This run uses the IHP SG13G2 PDK with a modified .lib file. The gates' delay, capacitance and power values were changed, so the results differ from those of the original IHP SG13G2. The other PDK files (.lef, .gds, wire RC) are unchanged.

`src/rtl/rice_bit_parser_pkg.sv`:
```
// Shared types and constants for the Rice codeword bit parser.
package rice_bit_parser_pkg;

    localparam int unsigned RP_W = 4;

    // Rice parameter value reserved as the escape code; handled by the partition controller.
    localparam logic [RP_W-1:0] ESC_PARAM = 4'hF;

    typedef enum logic [1:0] {
        ST_IDLE   = 2'd0,
        ST_UNARY  = 2'd1,
        ST_BINARY = 2'd2,
        ST_HOLD   = 2'd3
    } state_e;

endpackage

```
`src/rtl/rice_bit_parser_if.sv`:
```
// Bit-stream input, partition control and codeword output bundle of the Rice parser.
interface rice_bit_parser_if #(
    parameter int unsigned W = 16
);
    import rice_bit_parser_pkg::*;

    logic            iStart;
    logic [RP_W-1:0] iRiceParam;
    logic [W-1:0]    iCount;
    logic            iBit;
    logic            iValid;
    logic            oReady;
    logic [W-1:0]    oMSB;
    logic [W-1:0]    oLSB;
    logic [RP_W-1:0] oRiceParam;
    logic            oValid;
    logic            iReady;
    logic            oDone;
    logic            oOverflow;

    // Upstream/downstream side: drives stream and control, consumes codewords.
    modport master (
        output iStart, iRiceParam, iCount, iBit, iValid, iReady,
        input  oReady, oMSB, oLSB, oRiceParam, oValid, oDone, oOverflow
    );

    // Parser side.
    modport slave (
        input  iStart, iRiceParam, iCount, iBit, iValid, iReady,
        output oReady, oMSB, oLSB, oRiceParam, oValid, oDone, oOverflow
    );

endinterface

```
`src/rtl/rice_bit_parser.sv`:
```
// Splits a serial Rice-coded residual stream into quotient/remainder codewords for one partition.
module rice_bit_parser
    import rice_bit_parser_pkg::*;
#(
    parameter int unsigned W = 16
) (
    input logic                 iClock,
    input logic                 iReset_n,
    rice_bit_parser_if.slave    bus
);

    state_e          state_q, state_d;
    logic [W-1:0]    msb_q, msb_d;
    logic [W-1:0]    lsb_q, lsb_d;
    logic [W-1:0]    count_q, count_d;
    logic [RP_W-1:0] param_q, param_d;
    logic [RP_W-1:0] bit_cnt_q, bit_cnt_d;
    logic            ready_q, ready_d;
    logic            valid_q, valid_d;
    logic            done_q, done_d;
    logic            ovf_q, ovf_d;
    logic            accept;

    assign accept = bus.iValid && ready_q;

    // Next-state and datapath update; ready/valid are registered decodes of the next state.
    always_comb begin
        state_d   = state_q;
        msb_d     = msb_q;
        lsb_d     = lsb_q;
        count_d   = count_q;
        param_d   = param_q;
        bit_cnt_d = bit_cnt_q;
        ovf_d     = ovf_q;
        done_d    = 1'b0;

        unique case (state_q)
            ST_IDLE: begin
                if (bus.iStart) begin
                    if (bus.iCount != '0) begin
                        param_d = bus.iRiceParam;
                        count_d = bus.iCount;
                        msb_d   = '0;
                        lsb_d   = '0;
                        ovf_d   = 1'b0;
                        state_d = ST_UNARY;
                    end else begin
                        done_d  = 1'b1;
                    end
                end
            end
            ST_UNARY: begin
                if (accept) begin
                    if (!bus.iBit) begin
                        if (msb_q != {W{1'b1}}) begin
                            msb_d = msb_q + W'(1);
                        end else begin
                            ovf_d = 1'b1;
                        end
                    end else if (param_q == '0) begin
                        lsb_d   = '0;
                        state_d = ST_HOLD;
                    end else begin
                        bit_cnt_d = param_q;
                        state_d   = ST_BINARY;
                    end
                end
            end
            ST_BINARY: begin
                if (accept) begin
                    lsb_d     = {lsb_q[W-2:0], bus.iBit};
                    bit_cnt_d = bit_cnt_q - RP_W'(1);
                    if (bit_cnt_q == RP_W'(1)) begin
                        state_d = ST_HOLD;
                    end
                end
            end
            ST_HOLD: begin
                if (bus.iReady) begin
                    count_d = count_q - W'(1);
                    if (count_q == W'(1)) begin
                        done_d  = 1'b1;
                        state_d = ST_IDLE;
                    end else begin
                        msb_d   = '0;
                        lsb_d   = '0;
                        state_d = ST_UNARY;
                    end
                end
            end
            default: state_d = ST_IDLE;
        endcase

        ready_d = (state_d == ST_UNARY) || (state_d == ST_BINARY);
        valid_d = (state_d == ST_HOLD);
    end

    // State and datapath registers.
    always_ff @(posedge iClock or negedge iReset_n) begin
        if (!iReset_n) begin
            state_q   <= ST_IDLE;
            msb_q     <= '0;
            lsb_q     <= '0;
            count_q   <= '0;
            param_q   <= '0;
            bit_cnt_q <= '0;
            ready_q   <= 1'b0;
            valid_q   <= 1'b0;
            done_q    <= 1'b0;
            ovf_q     <= 1'b0;
        end else begin
            state_q   <= state_d;
            msb_q     <= msb_d;
            lsb_q     <= lsb_d;
            count_q   <= count_d;
            param_q   <= param_d;
            bit_cnt_q <= bit_cnt_d;
            ready_q   <= ready_d;
            valid_q   <= valid_d;
            done_q    <= done_d;
            ovf_q     <= ovf_d;
        end
    end

    assign bus.oReady     = ready_q;
    assign bus.oMSB       = msb_q;
    assign bus.oLSB       = lsb_q;
    assign bus.oRiceParam = param_q;
    assign bus.oValid     = valid_q;
    assign bus.oDone      = done_q;
    assign bus.oOverflow  = ovf_q;

endmodule

```
`src/flat_wrapper.sv`:
```
// flat-port wrapper written by rule: the top's interface ports become plain ports
module rice_bit_parser_flat import rice_bit_parser_pkg::*;
#(
    parameter int unsigned W = 16
)
  (iClock, iReset_n, bus_iStart, bus_iRiceParam, bus_iCount, bus_iBit, bus_iValid, bus_iReady, bus_oReady, bus_oMSB, bus_oLSB, bus_oRiceParam, bus_oValid, bus_oDone, bus_oOverflow);
  rice_bit_parser_if #(.W(W)) bus_i ();
  input logic iClock;
  input logic iReset_n;
  input wire logic [$bits(bus_i.iStart)-1:0] bus_iStart;
  input wire logic [$bits(bus_i.iRiceParam)-1:0] bus_iRiceParam;
  input wire logic [$bits(bus_i.iCount)-1:0] bus_iCount;
  input wire logic [$bits(bus_i.iBit)-1:0] bus_iBit;
  input wire logic [$bits(bus_i.iValid)-1:0] bus_iValid;
  input wire logic [$bits(bus_i.iReady)-1:0] bus_iReady;
  output wire logic [$bits(bus_i.oReady)-1:0] bus_oReady;
  output wire logic [$bits(bus_i.oMSB)-1:0] bus_oMSB;
  output wire logic [$bits(bus_i.oLSB)-1:0] bus_oLSB;
  output wire logic [$bits(bus_i.oRiceParam)-1:0] bus_oRiceParam;
  output wire logic [$bits(bus_i.oValid)-1:0] bus_oValid;
  output wire logic [$bits(bus_i.oDone)-1:0] bus_oDone;
  output wire logic [$bits(bus_i.oOverflow)-1:0] bus_oOverflow;
  assign bus_i.iStart = bus_iStart;
  assign bus_i.iRiceParam = bus_iRiceParam;
  assign bus_i.iCount = bus_iCount;
  assign bus_i.iBit = bus_iBit;
  assign bus_i.iValid = bus_iValid;
  assign bus_i.iReady = bus_iReady;
  assign bus_oReady = bus_i.oReady;
  assign bus_oMSB = bus_i.oMSB;
  assign bus_oLSB = bus_i.oLSB;
  assign bus_oRiceParam = bus_i.oRiceParam;
  assign bus_oValid = bus_i.oValid;
  assign bus_oDone = bus_i.oDone;
  assign bus_oOverflow = bus_i.oOverflow;
  rice_bit_parser #(.W(W)) u_core (.iClock(iClock), .iReset_n(iReset_n), .bus(bus_i));
endmodule
```
`config.mk`:
```
export PLATFORM = ihp-sg13g2
export DESIGN_NAME = rice_bit_parser_flat
export DESIGN_NICKNAME = d
export VERILOG_FILES = /design/src/rtl/rice_bit_parser_pkg.sv /design/src/rtl/rice_bit_parser_if.sv /design/src/rtl/rice_bit_parser.sv /design/src/flat_wrapper.sv
export SDC_FILE = /design/constraint.sdc
export NUM_CORES = 1
export LEC_CHECK = 0
export ABC_AREA = 1
export BUFFER_PORTS_ARGS = -buffer_cell sg13g2_buf_2
export CORE_ASPECT_RATIO = 1.2
export CORE_UTILIZATION = 40
export CTS_BUF_LIST = sg13g2_buf_4 sg13g2_buf_8 sg13g2_buf_16
export DETAILED_ROUTE_END_ITERATION = 6
export LIB_FILES = /design/modified/sg13g2_stdcell_typ_1p20V_25C.lib
export PLACE_DENSITY = 0.65
export SLEW_MARGIN = 20
export SYNTH_ARGS = -nofsm -noshare
export SYNTH_HDL_FRONTEND = slang
export SYNTH_SLANG_ARGS = --single-unit
export TNS_END_PERCENT = 30
```
`constraint.sdc`:
```
create_clock -name iClock -period 1.5 [get_ports iClock]
set_clock_uncertainty 0.05 [all_clocks]
set_input_delay 0.15 -clock iClock [delete_from_list [all_inputs] [get_ports iClock]]
set_output_delay 0.15 -clock iClock [all_outputs]
set_load 0.03 [all_outputs]
```
`ihp-sg13g2_excerpts/config.mk`:
```
# Excerpt of ihp-sg13g2/config.mk
# A value set with ?= is a default, which the design's own settings replace.
export DONT_USE_CELLS += \
sg13g2_lgcp_1 \
sg13g2_sighold \
sg13g2_slgcp_1 \
sg13g2_dfrbp_2
export IO_PLACER_V ?= Metal2
export IO_PLACER_H ?= Metal3
export MIN_ROUTING_LAYER    ?= Metal2
export MAX_ROUTING_LAYER    ?= Metal5
```
`ihp-sg13g2_excerpts/tech.lef`:
```
# Excerpt of ihp-sg13g2/lef/sg13g2_tech.lef
LAYER Metal2
  TYPE ROUTING ;
  DIRECTION VERTICAL ;
  PITCH 0.48 ;
  WIDTH 0.20 ;
END Metal2
LAYER Metal3
  TYPE ROUTING ;
  DIRECTION HORIZONTAL ;
  PITCH 0.42 ;
  WIDTH 0.20 ;
END Metal3
LAYER Metal4
  TYPE ROUTING ;
  DIRECTION VERTICAL ;
  PITCH 0.48 ;
  WIDTH 0.20 ;
END Metal4
LAYER Metal5
  TYPE ROUTING ;
  DIRECTION HORIZONTAL ;
  PITCH 0.42 ;
  WIDTH 0.20 ;
END Metal5
# Excerpt of ihp-sg13g2/lef/sg13g2_stdcell.lef
SITE CoreSite
  CLASS CORE ;
  SIZE 0.48 BY 3.78 ;
END CoreSite
```
`ihp-sg13g2_excerpts/setRC.tcl`:
```
# Excerpt of ihp-sg13g2/setRC.tcl
# kohm/um and pF/um, for estimates until the routed wires are extracted.
set_layer_rc -layer Metal2 -resistance 2.53519E-03 -capacitance 1.69121E-04
set_layer_rc -layer Metal3 -resistance 1.54329E-03 -capacitance 1.82832E-04
set_layer_rc -layer Metal4 -resistance 6.31424E-04 -capacitance 1.66454E-04
set_layer_rc -layer Metal5 -resistance 6.84051E-04 -capacitance 8.57431E-05
set_wire_rc -signal -resistance 2.07259E-03 -capacitance 1.73072E-04
set_wire_rc -clock -resistance 2.48603E-03 -capacitance 1.44812E-04
```
`ihp-sg13g2_excerpts/modified/cells.lib`:
```
/* modified .lib: these are not the original PDK's values */
/* An excerpt, not the whole library; the values are the modified ones that the flow read. It holds,
   for a selection of cell families, the type with the most total area after synthesis of run 1.
   Some cells of the worst setup path after layout of run 1 are included. Some of that path's arcs
   have their delay table, with only the index points near the path's slews and loads. Further
   tables are examples, with their first few index points only. Other cells, attributes and tables
   are omitted. */
/* /design/modified/sg13g2_stdcell_typ_1p20V_25C.lib (modified) */
library (sg13g2_stdcell_typ_1p20V_25C) {
  delay_model : table_lookup;
  capacitive_load_unit (1,pf);
  leakage_power_unit : "1pW";
  time_unit : "1ns";
  voltage_unit : "1V";
  nom_voltage : 1.2;
  power_lut_template (POWER_7x7ds1) {
    variable_1 : input_transition_time;
    variable_2 : total_output_net_capacitance;
  }
  lu_table_template (TIMING_DELAY_7x7ds1) {
    variable_1 : input_net_transition;
    variable_2 : total_output_net_capacitance;
  }
  power_lut_template (passive_POWER_7x1ds1) {
    variable_1 : input_transition_time;
  }
  cell (sg13g2_a21oi_1) {
    area : 9.072;
    cell_leakage_power : 90.4368;
    pin (Y) {
      direction : "output";
      function : "!((A1*A2)+B1)";
      timing () {
        related_pin : "A1";
        timing_sense : negative_unate;
        timing_type : combinational;
        cell_rise (TIMING_DELAY_7x7ds1) {
          index_1 ("0.0186, 0.0966, 0.174");
          index_2 ("0.001, 0.0234");
          values ( \
            "0.0304916, 0.116157", \
            "0.0472211, 0.137255", \
            "0.0563788, 0.154994" \
          );
        }
      }
    }
    pin (A1) {
      direction : "input";
      capacitance : 0.00277281;
    }
    pin (A2) {
      direction : "input";
      capacitance : 0.00280553;
    }
    pin (B1) {
      direction : "input";
      capacitance : 0.00264803;
    }
  }
  cell (sg13g2_and2_1) {
    area : 9.072;
    cell_leakage_power : 103.208;
    pin (X) {
      direction : "output";
      function : "(A*B)";
      timing () {
        related_pin : "A";
        timing_sense : positive_unate;
        timing_type : combinational;
        cell_rise (TIMING_DELAY_7x7ds1) {
          index_1 ("0.0186, 0.0966");
          index_2 ("0.001, 0.0234");
          values ( \
            "0.0662975, 0.135082", \
            "0.0984872, 0.168245" \
          );
        }
      }
    }
    pin (A) {
      direction : "input";
      capacitance : 0.00274596;
    }
    pin (B) {
      direction : "input";
      capacitance : 0.00273901;
    }
  }
  cell (sg13g2_buf_1) {
    area : 7.2576;
    cell_leakage_power : 52.9522;
    pin (X) {
      direction : "output";
      function : "A";
      timing () {
        related_pin : "A";
        timing_sense : positive_unate;
        timing_type : combinational;
        cell_rise (TIMING_DELAY_7x7ds1) {
          index_1 ("0.0186, 0.0966, 0.174");
          index_2 ("0.0234, 0.039");
          values ( \
            "0.069189, 0.0953346", \
            "0.0895368, 0.115725", \
            "0.102467, 0.128606" \
          );
        }
      }
    }
    pin (A) {
      direction : "input";
      capacitance : 0.00269343;
    }
  }
  cell (sg13g2_dfrbpq_1) {
    area : 48.9888;
    cell_leakage_power : 321.625;
    pin (Q) {
      direction : "output";
      function : "IQ";
      timing () {
        related_pin : "CLK";
        timing_sense : non_unate;
        timing_type : rising_edge;
        cell_rise (TIMING_DELAY_7x7ds1) {
          index_1 ("0.0186, 0.0966, 0.174");
          index_2 ("0.0234, 0.039");
          values ( \
            "0.183891, 0.219844", \
            "0.215553, 0.251601", \
            "0.236757, 0.272797" \
          );
        }
      }
    }
    pin (CLK) {
      direction : "input";
      capacitance : 0.0034898;
      internal_power () {
        rise_power (passive_POWER_7x1ds1) {
          index_1 ("0.0186, 0.0966");
          values ( \
            "0.0109363, 0.0105539" \
          );
        }
      }
    }
    pin (D) {
      direction : "input";
      capacitance : 0.00178872;
    }
    pin (RESET_B) {
      direction : "input";
      capacitance : 0.00640919;
    }
    ff (IQ,IQN) {
      clear : "RESET_B'";
      clocked_on : "CLK";
      next_state : "D";
    }
  }
  cell (sg13g2_inv_1) {
    area : 5.4432;
    cell_leakage_power : 23.9412;
    pin (Y) {
      direction : "output";
      function : "!(A)";
      timing () {
        related_pin : "A";
        timing_sense : negative_unate;
        timing_type : combinational;
        cell_rise (TIMING_DELAY_7x7ds1) {
          index_1 ("0.0186, 0.0966");
          index_2 ("0.001, 0.0234, 0.039");
          values ( \
            "0.0164518, 0.0679175, 0.10251", \
            "0.0318667, 0.101903, 0.137874" \
          );
        }
      }
    }
    pin (A) {
      direction : "input";
      capacitance : 0.00318287;
    }
  }
  cell (sg13g2_mux2_1) {
    area : 18.144;
    cell_leakage_power : 172.437;
    pin (X) {
      direction : "output";
      function : "(!S*A0)+(S*A1)";
      timing () {
        related_pin : "A0";
        timing_sense : positive_unate;
        timing_type : combinational;
        cell_rise (TIMING_DELAY_7x7ds1) {
          index_1 ("0.0186, 0.0966");
          index_2 ("0.001, 0.0234");
          values ( \
            "0.0528785, 0.100146", \
            "0.0766482, 0.124138" \
          );
        }
      }
    }
    pin (A0) {
      direction : "input";
      capacitance : 0.00258591;
    }
    pin (A1) {
      direction : "input";
      capacitance : 0.00268269;
    }
    pin (S) {
      direction : "input";
      capacitance : 0.00469679;
    }
  }
  cell (sg13g2_nand2_1) {
    area : 7.2576;
    cell_leakage_power : 41.4353;
    pin (Y) {
      direction : "output";
      function : "!(A*B)";
      timing () {
        related_pin : "A";
        timing_sense : negative_unate;
        timing_type : combinational;
        cell_rise (TIMING_DELAY_7x7ds1) {
          index_1 ("0.0186, 0.0966, 0.174");
          index_2 ("0.001, 0.0234");
          values ( \
            "0.0134036, 0.0512476", \
            "0.0257863, 0.0764127", \
            "0.0319658, 0.0963517" \
          );
        }
      }
      internal_power () {
        related_pin : "B";
        rise_power (POWER_7x7ds1) {
          index_1 ("0.0186, 0.0966, 0.174");
          index_2 ("0.001, 0.0234");
          values ( \
            "0.00145779, 0.00156805", \
            "0.00134379, 0.00146632", \
            "0.00143073, 0.00142023" \
          );
        }
      }
    }
    pin (A) {
      direction : "input";
      capacitance : 0.00294365;
    }
    pin (B) {
      direction : "input";
      capacitance : 0.00303768;
    }
  }
  cell (sg13g2_nand2_2) {
    area : 10.8864;
    pin (Y) {
      direction : "output";
      function : "!(A*B)";
      timing () {
        related_pin : "A";
        timing_sense : negative_unate;
        timing_type : combinational;
        cell_rise (TIMING_DELAY_7x7ds1) {
          index_1 ("0.0186, 0.0966");
          index_2 ("0.001, 0.0468");
          values ( \
            "0.0120624, 0.0511489", \
            "0.0229934, 0.0763177" \
          );
        }
      }
    }
    pin (A) {
      direction : "input";
      capacitance : 0.00570345;
    }
    pin (B) {
      direction : "input";
      capacitance : 0.00582739;
    }
  }
  cell (sg13g2_nand4_1) {
    area : 10.8864;
    pin (Y) {
      direction : "output";
      function : "!(A*B*C*D)";
      timing () {
        related_pin : "A";
        timing_sense : negative_unate;
        timing_type : combinational;
        cell_fall (TIMING_DELAY_7x7ds1) {
          index_1 ("0.0186, 0.0966, 0.174");
          index_2 ("0.001, 0.0234");
          values ( \
            "0.0337139, 0.139364", \
            "0.0491374, 0.159006", \
            "0.0600048, 0.17862" \
          );
        }
      }
    }
    pin (A) {
      direction : "input";
      capacitance : 0.00292845;
    }
    pin (B) {
      direction : "input";
      capacitance : 0.00307055;
    }
    pin (C) {
      direction : "input";
      capacitance : 0.00308965;
    }
    pin (D) {
      direction : "input";
      capacitance : 0.00305933;
    }
  }
  cell (sg13g2_nor2_1) {
    area : 7.2576;
    cell_leakage_power : 32.3402;
    pin (Y) {
      direction : "output";
      function : "!(A+B)";
    }
    pin (A) {
      direction : "input";
      capacitance : 0.00389207;
    }
    pin (B) {
      direction : "input";
      capacitance : 0.0037364;
    }
  }
  cell (sg13g2_nor3_2) {
    area : 16.3296;
    pin (Y) {
      direction : "output";
      function : "!(A+B+C)";
      timing () {
        related_pin : "C";
        timing_sense : negative_unate;
        timing_type : combinational;
        cell_rise (TIMING_DELAY_7x7ds1) {
          index_1 ("0.0186, 0.0966, 0.174");
          index_2 ("0.001, 0.0468");
          values ( \
            "0.0314826, 0.172398", \
            "0.0472786, 0.192331", \
            "0.0569779, 0.213145" \
          );
        }
      }
    }
    pin (A) {
      direction : "input";
      capacitance : 0.0073724;
    }
    pin (B) {
      direction : "input";
      capacitance : 0.0073623;
    }
    pin (C) {
      direction : "input";
      capacitance : 0.00713197;
    }
  }
  cell (sg13g2_o21ai_1) {
    area : 9.072;
    cell_leakage_power : 60.7872;
    pin (Y) {
      direction : "output";
      function : "!((A1+A2)*B1)";
      timing () {
        related_pin : "A1";
        timing_sense : negative_unate;
        timing_type : combinational;
        cell_rise (TIMING_DELAY_7x7ds1) {
          index_1 ("0.0186, 0.0966, 0.174");
          index_2 ("0.001, 0.0234");
          values ( \
            "0.035426, 0.118522", \
            "0.0505346, 0.135697", \
            "0.0603585, 0.150395" \
          );
        }
      }
      internal_power () {
        related_pin : "B1";
        rise_power (POWER_7x7ds1) {
          index_1 ("0.0186, 0.0966, 0.174");
          index_2 ("0.001, 0.0234, 0.039");
          values ( \
            "0.00108747, 0.00141724, 0.00141235", \
            "0.000988987, 0.00126568, 0.00129071", \
            "0.0010842, 0.0011728, 0.00126035" \
          );
        }
      }
    }
    pin (A1) {
      direction : "input";
      capacitance : 0.00414701;
    }
    pin (A2) {
      direction : "input";
      capacitance : 0.00410894;
    }
    pin (B1) {
      direction : "input";
      capacitance : 0.00394784;
    }
  }
  cell (sg13g2_or4_1) {
    area : 14.5152;
    cell_leakage_power : 98.0461;
    pin (X) {
      direction : "output";
      function : "(A+B+C+D)";
      timing () {
        related_pin : "A";
        timing_sense : positive_unate;
        timing_type : combinational;
        cell_rise (TIMING_DELAY_7x7ds1) {
          index_1 ("0.0186, 0.0966");
          index_2 ("0.001, 0.0234, 0.039");
          values ( \
            "0.0628215, 0.127588, 0.16868", \
            "0.102886, 0.16751, 0.208616" \
          );
        }
      }
    }
    pin (A) {
      direction : "input";
      capacitance : 0.00248434;
    }
    pin (B) {
      direction : "input";
      capacitance : 0.00239726;
    }
    pin (C) {
      direction : "input";
      capacitance : 0.00236581;
    }
    pin (D) {
      direction : "input";
      capacitance : 0.002287;
    }
  }
  cell (sg13g2_xnor2_1) {
    area : 14.5152;
    cell_leakage_power : 101.279;
    pin (Y) {
      direction : "output";
      function : "!(A^B)";
      timing () {
        related_pin : "A";
        timing_sense : non_unate;
        timing_type : combinational;
        cell_rise (TIMING_DELAY_7x7ds1) {
          index_1 ("0.0186, 0.0966");
          index_2 ("0.001, 0.0234, 0.039");
          values ( \
            "0.028286, 0.0969358, 0.1437", \
            "0.0426077, 0.113663, 0.160617" \
          );
        }
      }
    }
    pin (A) {
      direction : "input";
      capacitance : 0.00702724;
    }
    pin (B) {
      direction : "input";
      capacitance : 0.00636039;
    }
  }
}
```
The following results are with the modified .lib, not the original.
The excerpt's cells in the synthesized netlist of run 1
{ "synth_cells_by_type": {"columns": ["lib_cell", "count", "total_area_um2"], "rows": [
  ["dfrbpq_1", 62, 3037.3],
  ["o21ai_1", 55, 499.0],
  ["nand2_1", 65, 471.7],
  ["inv_1", 65, 353.8],
  ["nand4_1", 24, 261.3],
  ["xnor2_1", 12, 174.2],
  ["a21oi_1", 18, 163.3],
  ["nor2_1", 16, 116.1],
  ["buf_1", 12, 87.1],
  ["mux2_1", 3, 54.4],
  ["nor3_2", 1, 16.3],
  ["or4_1", 1, 14.5],
  ["nand2_2", 1, 10.9],
  ["and2_1", 1, 9.1],
  ["types not in the excerpt (15)", 82, 834.5],
  ["total", 418, 6103.5]
]} }

Worst setup path after layout of run 1, arc by arc
With extracted wires. A load is pins plus wire; the timer also models wire resistance, so a delay can differ from the table's value at that load.
{ "layout_launch": {"path_type": "register to register", "launch_clk_at_ns": 0.2813} }
{ "layout_path_arcs": {"columns": ["lib_cell", "pins", "edges", "wire_delay_in_ns", "input_transition_ns", "fanout", "load_pF", "cell_delay_ns"], "rows": [
  ["dfrbpq_1", "CLK -> Q", "rise -> rise", 0.0000, 0.0176, 6, 0.0298, 0.1980],
  ["nand3_1", "A -> Y", "rise -> fall", 0.0005, 0.1050, 4, 0.0228, 0.1279],
  ["nor3_2", "C -> Y", "fall -> rise", 0.0003, 0.1238, 3, 0.0179, 0.1054],
  ["nand4_1", "A -> Y", "rise -> fall", 0.0002, 0.1036, 2, 0.0144, 0.1160],
  ["nor2b_2", "A -> Y", "fall -> rise", 0.0001, 0.1127, 4, 0.0192, 0.0784],
  ["nand4_1", "A -> Y", "rise -> fall", 0.0002, 0.0719, 2, 0.0149, 0.1116],
  ["nor2b_2", "A -> Y", "fall -> rise", 0.0001, 0.1157, 4, 0.0179, 0.0759],
  ["nand4_1", "A -> Y", "rise -> fall", 0.0001, 0.0689, 1, 0.0065, 0.0701],
  ["buf_4", "A -> X", "fall -> fall", 0.0000, 0.0667, 5, 0.0232, 0.0606],
  ["nand2_2", "A -> Y", "fall -> rise", 0.0002, 0.0197, 5, 0.0201, 0.0285],
  ["buf_1", "A -> X", "rise -> rise", 0.0002, 0.0316, 8, 0.0370, 0.0948],
  ["nand3_1", "A -> Y", "rise -> fall", 0.0011, 0.0938, 1, 0.0053, 0.0571],
  ["nand2_1", "A -> Y", "fall -> rise", 0.0000, 0.0456, 1, 0.0025, 0.0205]
]} }
{ "layout_path_end": {"t_arrival_ns": 1.4291, "required_ns": 1.6408, "slack_ns": 0.2116} }

The following results are with the modified .lib, not the original.
==> results.md, run 1 <==
* Status: finished with violations
* Failing checks: fanout limit
* Metal3 Track Usage GR at 0.1018
* Fill cells at between 800 and 900
* Metal4 Track Usage GR at 0.0003672
* Skew-Pair Late Insertion Delay at 280 ps
* Worst EP required at approximately 1600 ps
* Most frequent cells after synthesis: inv_1, nand2_1, dfrbpq_1
* Post-Syn Area per Cell at approximately 15 sq um
* Synth Cell Area at between 0.006 and 0.007 sq mm
* CP arrival at roughly 1400 ps
* VDD IR max at 6.789 mV
* Dpl hpwl at 9424 um
* H-tree lvl count at 4
* Final wirelength at ~12000 um
* Static leakage at about 290 nW
* Die height at between 150 and 200 um
* TritonCTS Sinks at 62
* Clock root buffer: buf_4
* Critical path endpoint category: flip-flop
* GR peak layer: Metal2
* Initial core utilization at 0.4107
* Max FO, Critical Path at 8
* Startpoint types: flip-flop
* Worst-path clk slew at approximately 20 ps
* Die Width at 147.8 um
* Slew headroom at 0.9091
* DRT iter0 DRCs at between 150 and 200
* Post-CTS Resized at 0
* Total global routing overflow at 0
* Ys flop type: dfrbpq_1
* Synth area leader: dfrbpq_1
* Final Hold Vio Count at 0
* RePlAce Congestion at ~0.53
* Routed vias/inst at between 5 and 6
* Antenna cells at 0
* Synth Instances at roughly 420
* Period minus WS final at roughly 1300 ps
* Storage element area at just over 0.003 sq mm
* Power per cell area at 888.7 mW/mm^2
* Initial antenna violation count at 0
* Metal2 usage at 0.1871
* Post-route core utilization at 0.5333
* First-pass GRT wire length at 20030 um
* CP Class: flip-flop to flip-flop
* Total GRT Usage at 0.06976
* DRC violation count after routing at 0
* TritonRoute pass-1 iters at 4
* Share of cells above drive strength 1 at 0.1710
* CTS tree: done
* Hold Path Class: primary input to flip-flop
* Period utilization at 0.8589
* Yosys reg bits at 62
* Deepest clock path buffer count at 2
* I/O Pins at 66
* Max-fanout violation count at 1
* Max Cap Viol at 0
* Setup Viol. Count Final at 0
* FMAX at 776.2 MHz
* Nets at 570
* Seq/Total Area, Yosys at 0.4976
* Core area at ~0.015 sq mm
* Multi-input combinational cell area at 0.002569 sq mm
* Syn-to-layout area delta at 29.85%
* Slew Limit Fails at 0
* Average wire per standard cell at roughly 23 um
* N_taps at 0
* Vias at 3176
* Area share of the largest cell type after synthesis at 0.4976
* Post-Synthesis Net Count at about 440
* Pin count of the biggest net entering global routing at 17
* Unique cell type count in the Yosys netlist at 29
* Vias in the first global route at roughly 3200
* # port buffers at 65
* Setup TNS at 0 ps
* Ranking of synthesized cells by area: dfrbpq_1, o21ai_1, nand2_1, nand3_1, inv_1
* Core Rows at 35
* RSZ-0062 raised after global routing: false
* Measured slew at the worst slew-check pin at approximately 230 ps
* Syn. warnings at 1
* Die area at roughly 0.025 sq mm
* Final ANT Viol Nets at 0
* Num CTS Buffers at 17
## path summary, 6_finish.rpt
check                      cells after the start  slack, ps                         endpoint                      startpoint
max in group asynchronous                      5        790  u_core.bus.oLSB[15]$_DFFE_PN0P_                        iReset_n
min in group asynchronous                      2        200   u_core.bus.oMSB[7]$_DFFE_PN0P_                        iReset_n
max                                           12        210   u_core.bus.oMSB[7]$_DFFE_PN0P_  u_core.bus.oMSB[0]$_DFFE_PN0P_
max reg2reg                                   12        210   u_core.bus.oMSB[7]$_DFFE_PN0P_  u_core.bus.oMSB[0]$_DFFE_PN0P_
min reg2reg                                    2        170   u_core.bus.oLSB[1]$_DFFE_PN0P_  u_core.bus.oLSB[0]$_DFFE_PN0P_
min                                            5         20    u_core.count_q[5]$_DFFE_PN0P_                   bus_iCount[5]
## timing repair
action	in CTS	in global routing
hold buffers	21	0
hold endpoints to repair	23	0
setup buffers	0	1
endpoints found under the setup margin	0	2
## where the power goes
group | internal [mW] | total (mW) | switching (mW)
clock | 1.49 | 2.17 | 0.679
combinational | 0.490 | 1.88 | 1.39
sequential | 2.80 | 3.00 | 0.192
total | 4.79 | 7.04 | 2.26
## registers in the layout, indices dropped and copies added, names as in the netlist
signal / flops
u_core.bit_cnt_q: 4
u_core.bus.oReady: 1
u_core.bus.oDone: 1
u_core.count_q: 16
u_core.bus.oRiceParam: 4
u_core.bus.oLSB: 16
u_core.state_q: 2
u_core.bus.oValid: 1
u_core.bus.oMSB: 16
u_core.bus.oOverflow: 1
## cell usage in the layout (no fill, tap or decap), drive strengths merged
cell	instances
nand2b	4
dlygate4sd3	21
mux2	3
nor3	5
xor2	5
inv	67
nor2b	4
nor4	6
nand4	24
dfrbpq	62
nor2	19
or4	1
nand3	44
or2	1
a22oi	4
buf	119
a21o	2
o21ai	55
nand2	66
a221oi	1
and2	1
a21oi	18
xnor2	12
## worst max-delay path: stages (launching register included)
cell      delay [ps]
dfrbpq_1         200
nand3_1          130
nor3_2           110
nand4_1          120
nor2b_2           80
nand4_1          110
nor2b_2           80
nand4_1           70
buf_4             60
nand2_2           30
buf_1             90
nand3_1           60
nand2_1           20
## layout make-up
type | instances | area share
sequential | 62 | 0.3832
timing repair buffer | 123 | 0.1532
inverter | 65 | 0.04464
multi-input combinational | 275 | 0.3242
clock inverter | 2 | 0.001374
clock buffer | 17 | 0.09341
## metal layers
metal,routed length (um),vias to the layer above
Metal3,5118,49
Metal4,186,0
Metal1,-,1693
Metal5,0,-
Metal2,6991,1434
## per-stage QoR
step	cells	instance area, sq um	hold WS [ps]	total power, mW	setup slack, ps
after floorplan	418	6104	158.3	4.275	299.4
after global placement	503	6817	167.9	4.804	244.6
after detailed placement	503	6817	171.1	4.845	151.9
after CTS	543	7911	5.915	7.080	149.1
after global routing	544	7925	6.755	7.431	72.00
final	544	7925	15.44	7.043	211.6
## logic make-up after synthesis
family	after synthesis	synth area share
simple gates	175	0.2494
xor+xnor	17	0.04043
compound gates	80	0.1222
buf+inv	81	0.08145
mux	3	0.008918
flops	62	0.4976
Power figures use the tool's default switching activity.
==> inputs of run 2 (changes only) <==
- TNS_END_PERCENT: 30 -> 50
- clock period: 1.5 -> 1.24 ns (I/O delays scaled with it)
The following results are with the modified .lib, not the original.
==> run 2 against run 1 <==
Core utilization rose by 1.6 points. Flip-flop and latch count unchanged. Highest routed layer unchanged. Sequential power grew 21%. Global-route usage up 0.32 points. The run still ends with fanout limit unresolved. First-iteration DRC count up 37%. Largest power group unchanged. Non-clock buffer count grew 29.
==> results.md, run 2 (same netlist as run 1, synthesis figures left out) <==
* Status: finished with violations
* Failing checks: fanout limit
* Max-fanout violation count at 1 (unchanged)
* Core Rows at 35 (unchanged)
* Setup TNS at 0 ps (unchanged)
* Metal4 Routed Length at 462 um (+150%)
* Slew Limit Fails at 0 (unchanged)
* Final Hold Vio Count at 0 (unchanged)
* FMAX at 845.2 MHz (+8.9%)
* First-pass GRT wire length at 20730 um (+3.5%)
* Post-route core utilization at 0.5492 (+0.01587)
* Hold path startpoint: bus_iValid
* Syn-to-layout area delta at 33.71%
* # placed instances at 514 (+2.2%)
* Deepest clock path buffer count at 2 (unchanged)
* Gate power share at 0.272 (+0.006)
* WL Metal3 at 5377 um (+5.1%)
* Average wire per standard cell at 22.55 um (-0.24%)
* Dpl hpwl at 9605 um (+1.9%)
* VDD IR max at 11.19 mV (+65%)
* Dpl cell area at 0.006893 sq mm (+1.1%)
* Worst EP required at 1380 ps (-260 ps)
* DRT iter0 DRCs at 233 (+37%)
* Max Cap Viol at 0 (unchanged)
* Final ANT Viol Nets at 0 (unchanged)
* Finished Cell Area at 0.008161 sq mm (+3.0%)
* Measured slew at the worst slew-check pin at 228.0 ps (+0.09561 ps)
* Critical path endpoint category: flip-flop
* Core area at 0.01486 sq mm (unchanged)
* Setup Slack @ Placement at 60.21 ps (-91.68 ps)
* Total GRT Usage at 0.07300 (+0.003235)
* Antenna cells at 0 (unchanged)
* Clock root buffer: buf_4
* Slew headroom at 0.9091 (about the same)
* Share of cells above drive strength 1 at 0.1606 (-0.01040)
* Vias at 3363 (+5.9%)
* Fill cells at 823 (-3.6%)
* Period utilization at 0.9542 (+0.09526)
* Die height at 170.3 um (unchanged)
* Routed vias/inst at 5.869 (+0.53%)
* CTS tree: done
* Max FO, Critical Path at 8 (unchanged)
* Nets at 599 (+5.1%)
* Post-route insts no fill at 573 (+5.3%)
* Setup Viol. Count Final at 0 (unchanged)
* Reg2reg setup slack at 60 ps (-150 ps)
* TritonCTS Sinks at 62 (unchanged)
* CP arrival at 1320 ps (-110 ps)
* Int Pwr at 5.838 mW (+22%)
* # port buffers at 65 (unchanged)
* Total Power at 8.613 mW (+22%)
* DRT Metal2 WL at 7080 um (+1.3%)
* Hold WS at 41.64 ps (+26.20 ps)
* Num CTS Buffers at 17 (unchanged)
* Die Width at 147.8 um (unchanged)
* Switch share at 0.3221 (+0.001605)
* Total global routing overflow at 0 (unchanged)
* Period minus WS final at 1183 ps (-105.2 ps)
* Final wirelength at 12920 um (+5.1%)
* CP Class: flip-flop to flip-flop
* Pin count of the biggest net entering global routing at 17 (unchanged)
* Clock power share at 0.307 (about the same)
* Vias in the first global route at 3309 (+4.5%)
* H-tree lvl count at 4 (unchanged)
* Hold Path Class: primary input to flip-flop
* Worst R2R Start: u_core.bus.oMSB[1]$_DFFE_PN0P_
* Worst-path clk slew at 20 ps (about the same)
* Most frequent cells in the layout: inv_1, buf_2, nand2_1
* I/O Pins at 66 (unchanged)
* Sequential share of power at 0.421 (-0.004)
* Die area at 0.02517 sq mm (unchanged)
* RePlAce Congestion at 0.5262 (about the same)
* CP startpoint: u_core.bus.oMSB[1]$_DFFE_PN0P_
* N_taps at 0 (unchanged)
* Initial core utilization at 0.4107 (unchanged)
* Final WS setup at 56.83 ps (-154.8 ps)
* Startpoint types: flip-flop
* Power per cell area at 1055 mW/mm^2 (+19%)
* Sw power at 2.774 mW (+23%)
* Initial antenna violation count at 0 (unchanged)
* Static leakage at 287.1 nW (-2.1%)
* TritonRoute pass-1 iters at 4 (unchanged)
* Skew-Pair Late Insertion Delay at 280 ps (about the same)
* DRC violation count after routing at 0 (unchanged)
==> run 2: cell types whose count changed in the layout (fill, tap and decap cells not counted), sizes merged <==
cell         delta
buf            +26
dlygate4sd3     +3
==> run 2: path summary, 6_finish.rpt <==
check / to / cells past startpoint
worst min-delay path: u_core.bus.oOverflow$_DFFE_PN0P_ / 7
max in group asynchronous: u_core.bus.oMSB[14]$_DFFE_PN0P_ / 4
worst max-delay path: u_core.bus.oMSB[10]$_DFFE_PN0P_ / 12
worst max register to register: u_core.bus.oMSB[10]$_DFFE_PN0P_ / 12
worst min register to register: u_core.bus.oLSB[5]$_DFFE_PN0P_ / 2
min in group asynchronous: u_core.count_q[3]$_DFFE_PN0P_ / 2
==> run 2: per-layer routing <==
layer / vias to the layer above / share of wire / GRT usage
Metal4: 0 / 0.036 / 0.001469
Metal5: - / 0 / 0
Metal3: 75 / 0.42 / 0.1074
Metal1: 1759 / - / -
Metal2: 1529 / 0.55 / 0.1935
==> run 2: timing repair <==
| action | 4_1_cts | 5_1_grt |
|---|---|---|
| hold buffers | 24 | 0 |
| gates resized for setup | 0 | 3 |
| hold endpoints to repair | 24 | 0 |
| setup endpoints to repair | 0 | 12 |
| setup buffers | 0 | 16 |
==> run 2: cell type report <==
class	count	area, sq um	share of cell area
Clock inverter	2	10.89	0.001334
Multi-Input combinational cell	275	2569	0.3148
Timing Repair Buffer	152	1450	0.1776
Sequential cell	62	3037	0.3722
Clock buffer	17	740.3	0.09071
Inverter	65	353.8	0.04335
==> run 2: power groups by stage <==
| stage | Combinational (mW) | Clock (mW) | Sequential, mW |
|---|---|---|---|
| final | 2.34 | 2.65 | 3.63 |
| after global routing | 2.65 | 2.77 | 3.67 |
| after CTS | 2.31 | 2.68 | 3.63 |
| after detailed placement | 2.25 | 0 | 3.64 |
| after global placement | 2.23 | 0 | 3.63 |
| after floorplan | 1.45 | 0 | 3.72 |
==> run 2: critical path, cell delays in order, from the launching register on <==
cell and delay, ps:
dfrbpq_1 140, nand3_1 80, nor3_2 100, nand4_1 90
buf_1 60, nor2b_2 30, nand4_1 100, nor2b_2 80
nand4_1 80, buf_2 80, buf_1 90, nand4_1 50
nand2_1 30
==> inputs of run 3 (changes only) <==
- CORE_UTILIZATION: 40 -> 45
- HOLD_SLACK_MARGIN: unset -> 0.1
- PLACE_DENSITY: 0.65 -> 0.71
The following results are with the modified .lib, not the original.
==> run 3 against run 2 <==
The flow still finishes with violations (fanout limit). Worst hold slack improved by 84 ps. Power increased by 0.77%. Cell count decreased by 0.87%. Critical path depth increased by 1. Register-to-register slack improved by 50 ps. Sequential power about the same. Critical path type unchanged. Critical endpoint unchanged. Highest routed layer is now Metal5.
==> results.md, run 3 (same netlist as run 1, synthesis figures left out) <==
* Status: finished with violations
* Failing checks: fanout limit
* Worst R2R Start: u_core.bus.oMSB[2]$_DFFE_PN0P_
* Num CTS Buffers at 17 (unchanged)
* H-tree lvl count at 4 (unchanged)
* Crit path capture: u_core.bus.oMSB[10]$_DFFE_PN0P_
* CP bufs+invs at 4 (+1)
* TritonCTS Sinks at 62 (unchanged)
* Total GRT Usage at 0.07867 (+0.005674)
* Die Width at 141.3 um (-4.4%)
* Worst-path clk slew at 20 ps (about the same)
* Final WS setup at 107.6 ps (+50.82 ps)
* CP startpoint: u_core.bus.oMSB[2]$_DFFE_PN0P_
* # port buffers at 65 (unchanged)
* Sw power at 2.780 mW (+0.20%)
* Final wirelength at 12570 um (-2.7%)
* Deepest clock path buffer count at 2 (unchanged)
* Max FO, Critical Path at 8 (unchanged)
* Most frequent cells in the layout: buf_2, inv_1, nand2_1
* Register-to-Register Path Depth at 13 (+1)
* Gate power share at 0.279 (+0.007)
* Nets at 594 (-0.83%)
* Worst EP required at 1380 ps (about the same)
* Critical path endpoint category: flip-flop
* Pin count of the biggest net entering global routing at 17 (unchanged)
* Reg2reg setup slack at 110 ps (+50 ps)
* TritonRoute pass-1 iters at 4 (unchanged)
* Initial core utilization at 0.4634 (+0.05262)
* Max Cap Viol at 0 (unchanged)
* Sequential share of power at 0.418 (-0.003)
* Core area at 0.01317 sq mm (-11%)
* RePlAce Congestion at 0.5188 (-1.4%)
* Period utilization at 0.9132 (-0.04098)
* WL Metal3 at 4901 um (-8.9%)
* Multi-input combinational cell area at 0.002576 sq mm (+0.28%)
* Fill cells at 683 (-17%)
* Initial antenna violation count at 0 (unchanged)
* DRC violation count after routing at 0 (unchanged)
* Commonest non-fill, non-tap cell in the layout: buf_2
* Die area at 0.02298 sq mm (-8.7%)
* Slew Limit Fails at 0 (unchanged)
* Setup Viol. Count Final at 0 (unchanged)
* Slew headroom at 0.9077 (-0.001389)
* Static leakage at 219.6 nW (-24%)
* Startpoint types: flip-flop
* I/O Pins at 66 (unchanged)
* Power per cell area at 1061 mW/mm^2 (+0.57%)
* Int Pwr at 5.899 mW (+1.0%)
* Switch share at 0.3203 (-0.001815)
* Max-fanout violation count at 1 (unchanged)
* Total Power at 8.679 mW (+0.77%)
* Routed vias/inst at 5.879 (+0.16%)
* Skew-Pair Late Insertion Delay at 290 ps (about the same)
* Vias at 3339 (-0.71%)
* Clock root buffer: buf_4
* CP arrival at 1270 ps (-50 ps)
* N_taps at 0 (unchanged)
* Measured slew at the worst slew-check pin at 231.5 ps (+3.484 ps)
* Clock power share at 0.303 (-0.004)
* Average wire per standard cell at 22.13 um (-1.9%)
* DRT Metal2 WL at 7204 um (+1.8%)
* Period minus WS final at 1132 ps (-50.82 ps)
* Levels on crit path at 13 (+1)
* Die height at 162.6 um (-4.5%)
* Hold Path Class: primary input to flip-flop
* Antenna cells at 0 (unchanged)
* Setup Slack @ Placement at 59.01 ps (-1.201 ps)
* Slowest stage cell, crit path: dfrbpq_1
* Dpl hpwl at 9557 um (-0.50%)
* Hold WS at 125.4 ps (+83.81 ps)
* Post-route core utilization at 0.6208 (+0.07159)
* Post-route insts no fill at 568 (-0.87%)
* R2R Path End: u_core.bus.oMSB[10]$_DFFE_PN0P_
* Final Hold Vio Count at 0 (unchanged)
* Metal4 Routed Length at 441 um (-4.5%)
* DRT iter0 DRCs at 237 (+1.7%)
* First-pass GRT wire length at 20420 um (-1.5%)
* Critical Path Max Stage Delay at 170 ps (+30 ps)
* CTS tree: done
* Vias in the first global route at 3282 (-0.82%)
* FMAX at 883.1 MHz (+4.5%)
* CP delay by family, top: simple AND/OR/NAND/NOR gates
* Syn-to-layout area delta at 33.98%
* Storage element area at 0.003037 sq mm (unchanged)
* Final ANT Viol Nets at 0 (unchanged)
* CP Class: flip-flop to flip-flop
* Crit-path cells: nand3_1, nor3_2, nand4_1, buf_2, nor2b_2, nand4_1, buf_2, nor2b_2, nand4_1, buf_2, buf_2, nand4_1, nand2_1
* Share of cells above drive strength 1 at 0.1708 (+0.01022)
* Total global routing overflow at 0 (unchanged)
* # placed instances at 517 (+0.58%)
* Core Rows at 33 (-5.7%)
* VDD IR max at 11.78 mV (+5.2%)
## run 3: worst min path at each step
stage | startpoint | to | slack (ps) | cells past startpoint
floorplan | bus_iRiceParam[3] | u_core.bus.oRiceParam[3]$_DFFE_PN0P_ | 140 | 2
global placement | u_core.bus.oLSB[13]$_DFFE_PN0P_ | u_core.bus.oLSB[14]$_DFFE_PN0P_ | 170 | 2
detailed placement | u_core.count_q[10]$_DFFE_PN0P_ | u_core.count_q[10]$_DFFE_PN0P_ | 170 | 2
CTS | bus_iRiceParam[3] | u_core.bus.oRiceParam[3]$_DFFE_PN0P_ | 110 | 4
global route | bus_iRiceParam[3] | u_core.bus.oRiceParam[3]$_DFFE_PN0P_ | 110 | 4
finish | bus_iRiceParam[3] | u_core.bus.oRiceParam[3]$_DFFE_PN0P_ | 130 | 4
## run 3: metal layers
layer   track usage  vias to the layer above  share of wire
Metal2       0.2164                     1478           0.57
Metal4     0.002816                        3          0.035
Metal1            -                     1748              -
Metal3       0.1082                      110           0.39
Metal5            0                        -         0.0018
## run 3: area by class of cell
class | instances | area share
repair buffers | 147 | 0.1784
inverters | 65 | 0.04327
clock buffers | 17 | 0.09053
flip-flops and latches | 62 | 0.3714
clock inverters | 2 | 0.001331
multi-input cells | 275 | 0.3151
## run 3: metrics by stage
| step | TNS [ps] | cell area (sq um) |
|---|---|---|
| 2_1_floorplan | 0 | 6104 |
| 3_3_place_gp | 0 | 6916 |
| 3_5_place_dp | 0 | 6916 |
| 4_1_cts | 0 | 8141 |
| 5_1_grt | -9.933 | 8178 |
| 6_report | 0 | 8178 |
## run 3: power by group through the flow
stage          Sequential [mW]  Clock (mW)  Combinational, mW
6_report                  3.63        2.63               2.42
3_5_place_dp              3.63           0               2.27
4_1_cts                   3.62        2.66               2.40
3_3_place_gp              3.63           0               2.21
5_1_grt                   3.66        2.75               2.72
2_1_floorplan             3.72           0               1.45
## run 3: repair_timing
action	in CTS	in global routing
hold endpoints to repair	41	0
gates resized for setup	0	4
setup buffers	0	3
endpoints found under the setup margin	0	13
hold buffers	29	0
## run 3: worst register-to-register path, delay by kind of cell (launching register included)
| family | cells | stage delay, ps |
|---|---|---|
| AND/OR/NAND/NOR | 9 | 560 |
| buffers and inverters | 4 | 270 |
| flip-flops | 1 | 170 |
